===== src/rtl/cfe_update_scheduler.sv =====
// Schedules carrier-frequency estimations: times the feedback interval, handshakes the
// estimation request, guards the measurement with a timeout and forwards accepted FO results.
module cfe_update_scheduler #(
    parameter int CFE_NBW_FO  = 13,
    parameter int CFE_NBW_LAT = 32,
    parameter int CFE_TIMEOUT = 1024,
    parameter int CFE_NBW_ERR = 8
) (
    input  logic                   clk,
    input  logic                   rst_async_n,
    input  logic                   i_enable,
    input  logic                   i_force,
    input  logic [CFE_NBW_LAT-1:0] i_wait,
    output logic                   o_cfe_req,
    input  logic                   i_cfe_ack,
    input  logic                   i_cfe_valid,
    input  logic [CFE_NBW_FO-1:0]  i_cfe_fo,
    output logic                   o_fo_valid,
    output logic [CFE_NBW_FO-1:0]  o_fo_value,
    output logic                   o_timeout,
    output logic [CFE_NBW_ERR-1:0] o_err_cnt,
    output logic                   o_busy
);

    localparam int NBW_TO = $clog2(CFE_TIMEOUT + 1);
    localparam logic [CFE_NBW_LAT-1:0] LAT_ONE = CFE_NBW_LAT'(1);
    localparam logic [NBW_TO-1:0]      TO_ONE  = NBW_TO'(1);
    localparam logic [NBW_TO-1:0]      TO_INIT = NBW_TO'(CFE_TIMEOUT);

    typedef enum logic [2:0] {
        ST_IDLE  = 3'd0,
        ST_WAIT  = 3'd1,
        ST_REQ   = 3'd2,
        ST_MEAS  = 3'd3,
        ST_APPLY = 3'd4
    } state_t;

    state_t                 state_r;
    logic [CFE_NBW_LAT-1:0] wait_cnt_r;
    logic [NBW_TO-1:0]      to_cnt_r;
    logic                   cfe_req_r;
    logic                   fo_valid_r;
    logic [CFE_NBW_FO-1:0]  fo_value_r;
    logic                   timeout_r;
    logic [CFE_NBW_ERR-1:0] err_cnt_r;
    logic                   busy_r;
    logic [CFE_NBW_LAT-1:0] wait_load_s;

    // Saturating increment so the error count sticks at all-ones.
    function automatic logic [CFE_NBW_ERR-1:0] sat_inc(input logic [CFE_NBW_ERR-1:0] val);
        if (&val) begin
            sat_inc = val;
        end else begin
            sat_inc = val + CFE_NBW_ERR'(1);
        end
    endfunction

    // Interval reload value; a zero interval would never expire, so it runs as one cycle.
    always_comb begin
        wait_load_s = i_wait;
        if (i_wait == '0) begin
            wait_load_s = LAT_ONE;
        end else begin
            wait_load_s = i_wait;
        end
    end

    // Scheduler FSM with registered outputs; disable has priority over every state.
    always_ff @(posedge clk or negedge rst_async_n) begin
        if (!rst_async_n) begin
            state_r    <= ST_IDLE;
            wait_cnt_r <= '0;
            to_cnt_r   <= '0;
            cfe_req_r  <= 1'b0;
            fo_valid_r <= 1'b0;
            fo_value_r <= '0;
            timeout_r  <= 1'b0;
            err_cnt_r  <= '0;
            busy_r     <= 1'b0;
        end else begin
            fo_valid_r <= 1'b0;
            timeout_r  <= 1'b0;
            if (!i_enable) begin
                state_r   <= ST_IDLE;
                cfe_req_r <= 1'b0;
                busy_r    <= 1'b0;
            end else begin
                case (state_r)
                    ST_IDLE: begin
                        state_r    <= ST_WAIT;
                        wait_cnt_r <= wait_load_s;
                        busy_r     <= 1'b1;
                    end
                    ST_WAIT: begin
                        if ((wait_cnt_r == LAT_ONE) || i_force) begin
                            state_r   <= ST_REQ;
                            cfe_req_r <= 1'b1;
                        end else begin
                            wait_cnt_r <= wait_cnt_r - LAT_ONE;
                        end
                    end
                    ST_REQ: begin
                        if (i_cfe_ack) begin
                            state_r   <= ST_MEAS;
                            cfe_req_r <= 1'b0;
                            to_cnt_r  <= TO_INIT;
                        end else begin
                            cfe_req_r <= 1'b1;
                        end
                    end
                    ST_MEAS: begin
                        // A result arriving in the expiry cycle still counts as success.
                        if (i_cfe_valid) begin
                            state_r    <= ST_APPLY;
                            fo_value_r <= i_cfe_fo;
                            fo_valid_r <= 1'b1;
                        end else if (to_cnt_r == TO_ONE) begin
                            state_r    <= ST_WAIT;
                            wait_cnt_r <= wait_load_s;
                            timeout_r  <= 1'b1;
                            err_cnt_r  <= sat_inc(err_cnt_r);
                        end else begin
                            to_cnt_r <= to_cnt_r - TO_ONE;
                        end
                    end
                    ST_APPLY: begin
                        state_r    <= ST_WAIT;
                        wait_cnt_r <= wait_load_s;
                    end
                    default: begin
                        state_r   <= ST_IDLE;
                        cfe_req_r <= 1'b0;
                        busy_r    <= 1'b0;
                    end
                endcase
            end
        end
    end

    assign o_cfe_req  = cfe_req_r;
    assign o_fo_valid = fo_valid_r;
    assign o_fo_value = fo_value_r;
    assign o_timeout  = timeout_r;
    assign o_err_cnt  = err_cnt_r;
    assign o_busy     = busy_r;

endmodule


===== config.mk =====
export PLATFORM = ihp-sg13g2
export DESIGN_NAME = cfe_update_scheduler
export DESIGN_NICKNAME = d
export VERILOG_FILES = /design/src/rtl/cfe_update_scheduler.sv
export SDC_FILE = /design/constraint.sdc
export NUM_CORES = 1
export LEC_CHECK = 0
export BUFFER_PORTS_ARGS = -buffer_cell sg13g2_buf_1
export CORE_UTILIZATION = 52
export DETAILED_ROUTE_END_ITERATION = 16
export PLACE_DENSITY = 0.76
export SYNTH_ARGS = -nofsm -noshare
export SYNTH_HDL_FRONTEND = slang
export SYNTH_SLANG_ARGS = --single-unit

===== constraint.sdc =====
create_clock -name clk -period 1.7 [get_ports clk]
set_input_delay 0.085 -clock clk [delete_from_list [all_inputs] [get_ports clk]]
set_output_delay 0.085 -clock clk [all_outputs]
set_load 0.01 [all_outputs]

==> results.cfg, run 1 <==
[synth]
syn-num-nets = 495
syn_area_mm2 = 0.007379
syn_avg_cell_area_um2 = 16.62
ys_top_cells_by_count = o21ai_1, dfrbpq_1, a21oi_1, nor2_1, inv_1
yosys.area.top_type = dfrbpq_1
synth_cells = 444
yosysSeqAreaShare = 0.4714
ys_top_cells_by_area = dfrbpq_1, o21ai_1, a21oi_1, mux2_1, buf_8
synth-main-ff-cell = dfrbpq_1
synth-seq-cells = 71
yosysMostFrequentCell = o21ai_1
synth_cell_types = 35
ys_warn_count = 1
synth_top_area_frac = 0.4714

[floorplan]
num_io_pins = 76
rows = 31
die_y_um = 154.1
fp.dieW_um = 154.1
start_util = 0.5311
n_tap_cell = 0
core_mm2 = 0.01389
die_area_mm2 = 0.02375

[drt]
drt_wl_total_mm = 15.15
ant_nets = 0
firstDrtPassIters = 5
dr_total_vias = 3875
wire_per_inst_um = 25.26
initialDrtViolationCount = 301
drc = 0
viasPerCell = 6.458

[cts]
cts.htree.levels = 4
numCtsBuffers = 17
worstSkewPairLatency_ns = 0.33
cts_max_path_buffers = 2
path_clk_slew_ns = 0.04
clock-root-buffer = buf_4
postCtsSetupRepairBufs = 0
cts_tree = built
clock-sinks = 71

[critical_path]
start_kind = register
worst-path-buf-inv = 3
cp.required_ns = 1.90
worstPathCellList = or4_1 > nor3_1 > a21o_1 > nand4_1 > buf_8 > buf_8 > buf_1 > o21ai_1
crit_family = simple AND/OR/NAND/NOR gates
path_class = reg -> reg
crit_top_cell = buf_8
critPathArrivalTime_ns = 1.80
slowest_delay_ns = 0.33
cp_max_fo = 8
crit_slowest_cell = nand4_1
critPathCaptureType = register

[cells_and_area]
drive_gt1_frac = 0.07167
syn_to_final_growth_pct = 20.75
diodes = 0
final_nets = 644
fillCellCount = 675
final_cell_area_mm2 = 0.008911

[placement]
dpl.hpwl_mm = 11.31
io_buffers = 75
globalplace.congestion = 0.5262
dpl_cell_area_mm2 = 0.007925

[sta]
period_minus_slack_ns = 1.601
drv_fanout = 1
finalSetupViolations = 0
drv_slew = 0
worstMarginPinSlew_ns = 0.3593
min_period_over_period = 0.9417
hold_violations = 0
relSlewSlack = 0.8567
setup_tns_ns = 0
holdWs_ns = 0.003960
rsz0062_at_grt = false
clock.fmax_mhz = 624.7
finalClockSkew_ns = 0.003919

[power]
power_density_mw_per_mm2 = 739.5
finalPower_mw = 6.589
ir_drop_v = 0.008281
leakage_nw = 373.9

[min_path]
hp-class = in -> reg

[grt]
antenna_found_initial = 0
grt_max_degree = 17
grt_pass1_vias = 3828
grt_use_total = 0.08883
grt_pass1_wl_mm = 24.38
grt-ovfl-total = 0

[job]
maxCapViolations = 0

[outcome]
status = finished with violations
failed_checks = fanout limit
[worst min-delay path: cells and delay by family]
family	cells	cell delay, ns
simple gates	1	0.07
compound gates	1	0.05
buf+inv	1	0.07
[cell type report]
| class | count | area [um2] | area share |
|---|---|---|---|
| flip-flops and latches | 71 | 3478 | 0.3903 |
| multi-input cells | 324 | 3360 | 0.3771 |
| repair buffers | 161 | 1533 | 0.1721 |
| clock buffers | 17 | 391.9 | 0.04398 |
| inverters | 18 | 97.98 | 0.01100 |
| clock inverters | 9 | 48.99 | 0.005498 |
[registers in the layout, summed over array words and instances (netlist names)]
signal      count
o_fo_value     13
state_r         3
o_busy          1
o_err_cnt       8
o_fo_valid      1
to_cnt_r       11
o_cfe_req       1
o_timeout       1
wait_cnt_r     32
[metrics by stage]
step                      cells  setup WS, ns  utilization
final                       600       0.09914       0.6414
after CTS                   600       0.07782       0.6398
after floorplan             444        0.3975            -
after global routing        600      0.002674       0.6414
after global placement      542        0.1309       0.5705
after detailed placement    542       0.07605       0.5705
[layer usage]
| metal | global-route usage | up-vias | routed length, um |
|---|---|---|---|
| Metal5 | 0 | - | 0 |
| Metal4 | 0 | 0 | 594 |
| Metal3 | 0.1309 | 110 | 6612 |
| Metal2 | 0.2372 | 1799 | 7946 |
| Metal1 | - | 1966 | - |
[cells in the final DEF, fill, tap and decap left out, drive strengths merged, types with 2 or more instances in the layout]
cell type    count
a21o            11
a21oi           42
a22oi           15
and2            13
and3             3
and4             4
buf            146
dfrbpq          71
dlygate4sd3     32
inv             27
mux2            13
nand2           17
nand2b          14
nand3           16
nand3b           7
nand4            9
nor2            26
nor2b            4
nor3            18
nor4            18
o21ai           74
or2              7
or3              2
or4              3
xnor2            3
xor2             4
[cell families after synthesis]
kind of cell	count (synthesis)	synth area share
simple gates	161	0.2211
compound gates	143	0.1856
flops	71	0.4714
buf+inv	49	0.07623
mux	13	0.03197
xor+xnor	7	0.01377
[what timing repair did]
| action | 4_1_cts | 5_1_grt |
|---|---|---|
| endpoints found under the hold margin | 32 | 0 |
| hold buffers | 32 | 0 |
| setup endpoints to repair | 0 | 16 |
| gates resized for setup | 0 | 2 |
[path summary, 6_finish.rpt]
check                      slack [ns]                       start                          to  cells past startpoint
min                             0.004                     i_force      state_r[1]$_DFFE_PN0P_                      3
max                               0.1     to_cnt_r[6]$_DFFE_PN0P_  wait_cnt_r[14]$_DFFE_PN0P_                      8
min in group asynchronous        0.02                 rst_async_n  wait_cnt_r[21]$_DFFE_PN0P_                      1
min reg2reg                      0.29  wait_cnt_r[17]$_DFFE_PN0P_  wait_cnt_r[17]$_DFFE_PN0P_                      2
max reg2reg                       0.1     to_cnt_r[6]$_DFFE_PN0P_  wait_cnt_r[14]$_DFFE_PN0P_                      8
max in group asynchronous        1.10                 rst_async_n     to_cnt_r[1]$_DFFE_PN0P_                      3
[report_power, final]
group / internal, mW / total (mW) / switching (mW)
combinational: 0.833 / 1.89 / 1.06
clock: 0.724 / 1.20 / 0.471
sequential: 3.14 / 3.50 / 0.359
total: 4.70 / 6.59 / 1.89
Power figures use the tool's default switching activity.
==> run 2, diff against run 1 <==
- BUFFER_PORTS_ARGS: -buffer_cell sg13g2_buf_1 -> not set
- CTS_CLUSTER_DIAMETER: not set -> 40
- DONT_BUFFER_PORTS: not set -> 1
- PLACE_DENSITY: 0.76 -> 0.7
- RECOVER_POWER: not set -> 25
==> run 2 against run 1 <==
The run still ends with fanout limit unresolved. Power is 2.8% lower. Count of clock-buffer cells in the layout is the same. Critical path type unchanged. Highest routed layer is now Metal5. Critical path depth is 1 lower. Largest power group unchanged. First-iteration DRC count increased by 7.6%. Sequential power is 2% higher. Critical endpoint is now state_r[1]$_DFFE_PN0P_. Hold slack better by 0.025 ns.
==> results.cfg, run 2 (synthesis gave the netlist of run 1 again) <==
[floorplan]
core_mm2 = 0.01389
rows = 31
fp.dieW_um = 154.1
die_area_mm2 = 0.02375
num_io_pins = 76
start_util = 0.5311
die_y_um = 154.1
n_tap_cell = 0

[sta]
drv_slew = 0
period_minus_slack_ns = 1.646
hold_violations = 0
min_period_over_period = 0.9680
worstMarginPinSlew_ns = 0.9697
finalClockSkew_ns = 0.008319
holdWs_ns = 0.02859
setup_tns_ns = 0
finalSetupViolations = 0
drv_fanout = 2
rsz0062_at_grt = true
relSlewSlack = 0.6133
setup_slack_ns = 0.05433
clock.fmax_mhz = 607.7

[placement]
dpl.hpwl_mm = 10.15
place_ws_ns = 0.09633
dpl_cell_area_mm2 = 0.007189
io_buffers = 0
dp.cells = 449
globalplace.congestion = 0.5224

[cts]
numCtsBuffers = 17
clock-sinks = 71
cts_tree = built
cts_max_path_buffers = 2
path_clk_slew_ns = 0.03
cts.htree.levels = 4
clock-root-buffer = buf_4
worstSkewPairLatency_ns = 0.33

[drt]
initialDrtViolationCount = 324
wl_metal4_um = 888
ant_nets = 0
firstDrtPassIters = 4
drt_wl_total_mm = 14.63
dr_total_vias = 3665
wl_metal2_mm = 7.444
wire_per_inst_um = 27.70
viasPerCell = 6.941
drc = 0
wl_metal3_mm = 6.255

[cells_and_area]
most-common-layout-cells = o21ai_1, dfrbpq_1, dlygate4sd3_1
final_cells = 528
final_cell_area_mm2 = 0.008481
final_util = 0.6104
syn_to_final_growth_pct = 14.93
diodes = 0
final_common_cell = o21ai_1
largest_register_ff_count = 32
top_register = wait_cnt_r
drive_gt1_frac = 0.07197
final_nets = 572

[power]
leakage_nw = 400.6
ir_drop_v = 0.009901
finalPower_mw = 6.408
power_density_mw_per_mm2 = 755.6

[min_path]
holdPathEnd = o_cfe_req$_DFFE_PN0P_
holdPathStages = 4
hp-class = in -> reg
hold_start = i_cfe_ack

[critical_path]
r2r-start = wait_cnt_r[18]$_DFFE_PN0P_
reg2reg_depth = 7
start_kind = register
crit_family = simple AND/OR/NAND/NOR gates
worstSetupStartpoint = wait_cnt_r[18]$_DFFE_PN0P_
worst-path-buf-inv = 2
worstPathCellList = nor4_2 > nand3b_1 > buf_1 > nor4_1 > nor4_1 > a21oi_1 > dlygate4sd3_1
path_class = reg -> reg
timing.rr.end = state_r[1]$_DFFE_PN0P_
crit_slowest_cell = dlygate4sd3_1
reg2reg_slack_ns = 0.05
crit_top_cell = nor4_1
critPathCaptureType = register
slowest_delay_ns = 0.37
critPathArrivalTime_ns = 1.85
cp_max_fo = 5
cp.required_ns = 1.91

[outcome]
status = finished with violations
failed_checks = fanout limit

[job]
maxCapViolations = 0

[grt]
grt_pass1_vias = 3496
antenna_found_initial = 0
grt_max_degree = 72
grt-ovfl-total = 0
grt_pass1_wl_mm = 22.90
grt_use_total = 0.08370
## run 2: cell count changes in the layout (fill, tap and decap cells not counted)
cell,delta
buf_8,-4
nor4_2,-1
nor4_1,+1
buf_4,+1
buf_1,-86
dlygate4sd3_1,+18
buf_2,-1
## run 2: routing by layer
layer,part of all wire,vias to the layer above,global-route usage
Metal1,-,1817,-
Metal2,0.51,1705,0.2192
Metal3,0.43,139,0.1260
Metal4,0.061,4,0.0007726
Metal5,0.0026,-,0
## run 2: area by class of cell
type / instances / area [um2]
fillers: 678 / 5412
inverters: 18 / 97.98
flip-flops and latches: 71 / 3478
clock buffers: 17 / 391.9
repair buffers: 89 / 1114
multi-input cells: 324 / 3349
clock inverters: 9 / 48.99
## run 2: worst max path at each step
stage	end	slack, ns	cells after the start
floorplan	wait_cnt_r[10]$_DFFE_PN0P_	0.40	9
global placement	wait_cnt_r[18]$_DFFE_PN0P_	0.15	8
detailed placement	wait_cnt_r[19]$_DFFE_PN0P_	0.1	8
CTS	state_r[1]$_DFFE_PN0P_	0.09	7
global route	state_r[1]$_DFFE_PN0P_	-0.005	7
finish	state_r[1]$_DFFE_PN0P_	0.05	7
## run 2: power by group
group | switching, mW | internal, mW
Clock | 0.467 | 0.723
Combinational | 0.931 | 0.721
Sequential | 0.418 | 3.15
## run 2: timing repair
action / CTS / global route
hold endpoints to repair: 128 / 72
setup endpoints to repair: 0 / 13
setup buffers: 0 / 2
resized for setup: 0 / 1
hold buffers: 48 / 3
## run 2: worst min-delay path, stage by stage
cell and delay, ns:
nor2b_1 0.02, o21ai_1 0.07, or2_1 0.07, a221oi_1 0.06
==> run 3, diff against run 2 <==
- ABC_AREA: not set -> 1
==> run 3 against run 2 <==
The run still ends with fanout limit unresolved. Flip-flop and latch count stayed put. Cell area up 2.8%. Count of clock-buffer cells in the layout is the same. Wire length decreased by 1.0%. Critical path depth is 5 higher. Cell count rose by 18%. Sequential power hardly changed. Register-to-register slack improved by 0.12 ns. First-iteration DRC count down 14%. Critical endpoint is now wait_cnt_r[31]$_DFFE_PN0P_.
==> results.cfg, run 3 <==
[synth]
synth_top_area_frac = 0.4670
syn_area_mm2 = 0.007448
yosys.area.top_type = dfrbpq_1
ys_warn_count = 1
yosysMostFrequentCell = nand2_1
synth-seq-cells = 71
synth-main-ff-cell = dfrbpq_1
yosysSeqAreaShare = 0.4670
syn-num-nets = 585
ys_top_cells_by_count = nand2_1, nor2_1, dfrbpq_1, o21ai_1, inv_1
syn_avg_cell_area_um2 = 13.95
synth_cells = 534
synth_cell_types = 27
ys_top_cells_by_area = dfrbpq_1, nand2_1, o21ai_1, nor2_1, inv_1

[placement]
globalplace.congestion = 0.5227
io_buffers = 0
dpl_cell_area_mm2 = 0.007479
dpl.hpwl_mm = 10.44

[cts]
cts_max_path_buffers = 2
path_clk_slew_ns = 0.03
cts_tree = built
postCtsSetupRepairBufs = 0
clock-root-buffer = buf_4
clock-sinks = 71
cts.htree.levels = 4
numCtsBuffers = 17
worstSkewPairLatency_ns = 0.33

[critical_path]
start_kind = register
worst-path-buf-inv = 0
worstSetupStartpoint = wait_cnt_r[3]$_DFFE_PN0P_
reg2reg_slack_ns = 0.17
crit_top_cell = nand2_2
cp_max_fo = 5
crit_slowest_cell = dfrbpq_1
worstPathCellList = nor2_1 > nand2_2 > nor2_2 > nand3_1 > nor2_2 > nand2_2 > nor2_2 > nand3_1 > nand2_2 > nand2_2 > nand2_1 > nand2_1
critPathCaptureType = register
cp.required_ns = 1.91
r2r-start = wait_cnt_r[3]$_DFFE_PN0P_
path_class = reg -> reg
timing.rr.end = wait_cnt_r[31]$_DFFE_PN0P_
critPathArrivalTime_ns = 1.74
slowest_delay_ns = 0.21
reg2reg_depth = 12
crit_family = simple AND/OR/NAND/NOR gates

[cells_and_area]
syn_to_final_growth_pct = 17.10
diodes = 0
largest_register_ff_count = 32
final_common_cell = nand2_1
final_util = 0.6253
top_register = wait_cnt_r
most-common-layout-cells = nand2_1, nor2_1, dfrbpq_1
final_cell_area_mm2 = 0.008722
drive_gt1_frac = 0.08535
fillCellCount = 717
final_nets = 665

[grt]
grt_pass1_vias = 3767
grt-ovfl-total = 0
grt_max_degree = 72
antenna_found_initial = 0
grt_use_total = 0.08412
grt_pass1_wl_mm = 23.34

[floorplan]
die_y_um = 154.7
fp.dieW_um = 154.7
num_io_pins = 76
rows = 31
n_tap_cell = 0
core_mm2 = 0.01395
die_area_mm2 = 0.02393
start_util = 0.5339

[sta]
relSlewSlack = 0.6068
rsz0062_at_grt = false
min_period_over_period = 0.8983
clock.fmax_mhz = 654.9
setup_tns_ns = 0
hold_violations = 0
period_minus_slack_ns = 1.527
drv_slew = 0
drv_fanout = 2
finalClockSkew_ns = 0.003829
finalSetupViolations = 0
worstMarginPinSlew_ns = 0.9859

[drt]
wl_metal2_mm = 7.872
initialDrtViolationCount = 280
wl_metal3_mm = 6.211
ant_nets = 0
drt_wl_total_mm = 14.48
drc = 0
firstDrtPassIters = 4
wire_per_inst_um = 23.31
viasPerCell = 6.048
wl_metal4_um = 391
dr_total_vias = 3756

[outcome]
failed_checks = fanout limit
status = finished with violations

[min_path]
hold_start = i_enable
holdPathEnd = state_r[2]$_DFFE_PN0P_
holdPathStages = 2
hp-class = in -> reg

[job]
maxCapViolations = 0

[power]
finalPower_mw = 6.998
power_density_mw_per_mm2 = 802.3
leakage_nw = 382.3
ir_drop_v = 0.01721
## run 3: cell types whose count changed in the layout (fill, tap and decap cells not counted), moves of 11 or more
cell and delta:
a21o_1 -11, a22oi_1 -12, inv_1 +37, a21oi_1 -16, o21ai_1 -11, nor2_1 +48, nand2_1 +87, and2_1 -11
nand2_2 +11
## run 3: layer usage
layer / share of wire / GRT usage / vias up
Metal1: - / - / 1954
Metal2: 0.54 / 0.2177 / 1734
Metal3: 0.43 / 0.1275 / 68
Metal4: 0.027 / 0.002102 / 0
Metal5: 0 / 0 / -
## run 3: power breakdown
group	internal [mW]	switching, mW
Combinational	0.890	1.35
Clock	0.724	0.478
Sequential	3.20	0.350
## run 3: area by class of cell
class                           instances  area, um2  area share
Multi-Input combinational cell        383       3436      0.3940
Sequential cell                        71       3478      0.3988
Inverter                               62      350.2     0.04015
Clock inverter                          9      48.99    0.005617
Clock buffer                           17      391.9     0.04493
Timing Repair Buffer                   79       1016      0.1165
## run 3: cell families (layout without fill, tap and decap cells)
group / Yosys count / after routing / share of synthesized area
simple gates: 267 / 267 / 0.2955
compound gates: 94 / 94 / 0.1159
buf+inv: 80 / 167 / 0.07235
flops: 71 / 71 / 0.4670
mux: 13 / 13 / 0.03167
xor+xnor: 9 / 9 / 0.01754
## run 3: how the worst max path moves through the flow
stage	slack (ns)	endpoint	cells after the start
6_report	0.17	wait_cnt_r[31]$_DFFE_PN0P_	12
5_1_grt	0.01	wait_cnt_r[31]$_DFFE_PN0P_	12
4_1_cts	0.08	wait_cnt_r[14]$_DFFE_PN0P_	8
3_5_place_dp	0.09	wait_cnt_r[14]$_DFFE_PN0P_	8
3_3_place_gp	0.09	wait_cnt_r[14]$_DFFE_PN0P_	8
2_1_floorplan	0.46	wait_cnt_r[29]$_DFFE_PN0P_	11
## run 3: metrics by stage
step                hold slack (ns)  cells  setup WS, ns
floorplan                    0.1820    534        0.4587
CTS                         -0.1262    619       0.07689
detailed placement           0.1887    546       0.08917
finish                      0.01399    621        0.1729
global route                0.02382    621       0.01384
global placement             0.1894    546       0.08908
## run 3: worst register-to-register path, delay by kind of cell, from the launching register on
family	cells	stage delay [ns]
flip-flops	1	0.21
AND/OR/NAND/NOR	12	1.19
## run 3: repair_timing
| action | in CTS | in global routing |
|---|---|---|
| endpoints found under the hold margin | 119 | 71 |
| resized for setup | 0 | 3 |
| hold buffers | 47 | 2 |
| setup endpoints to repair | 0 | 20 |
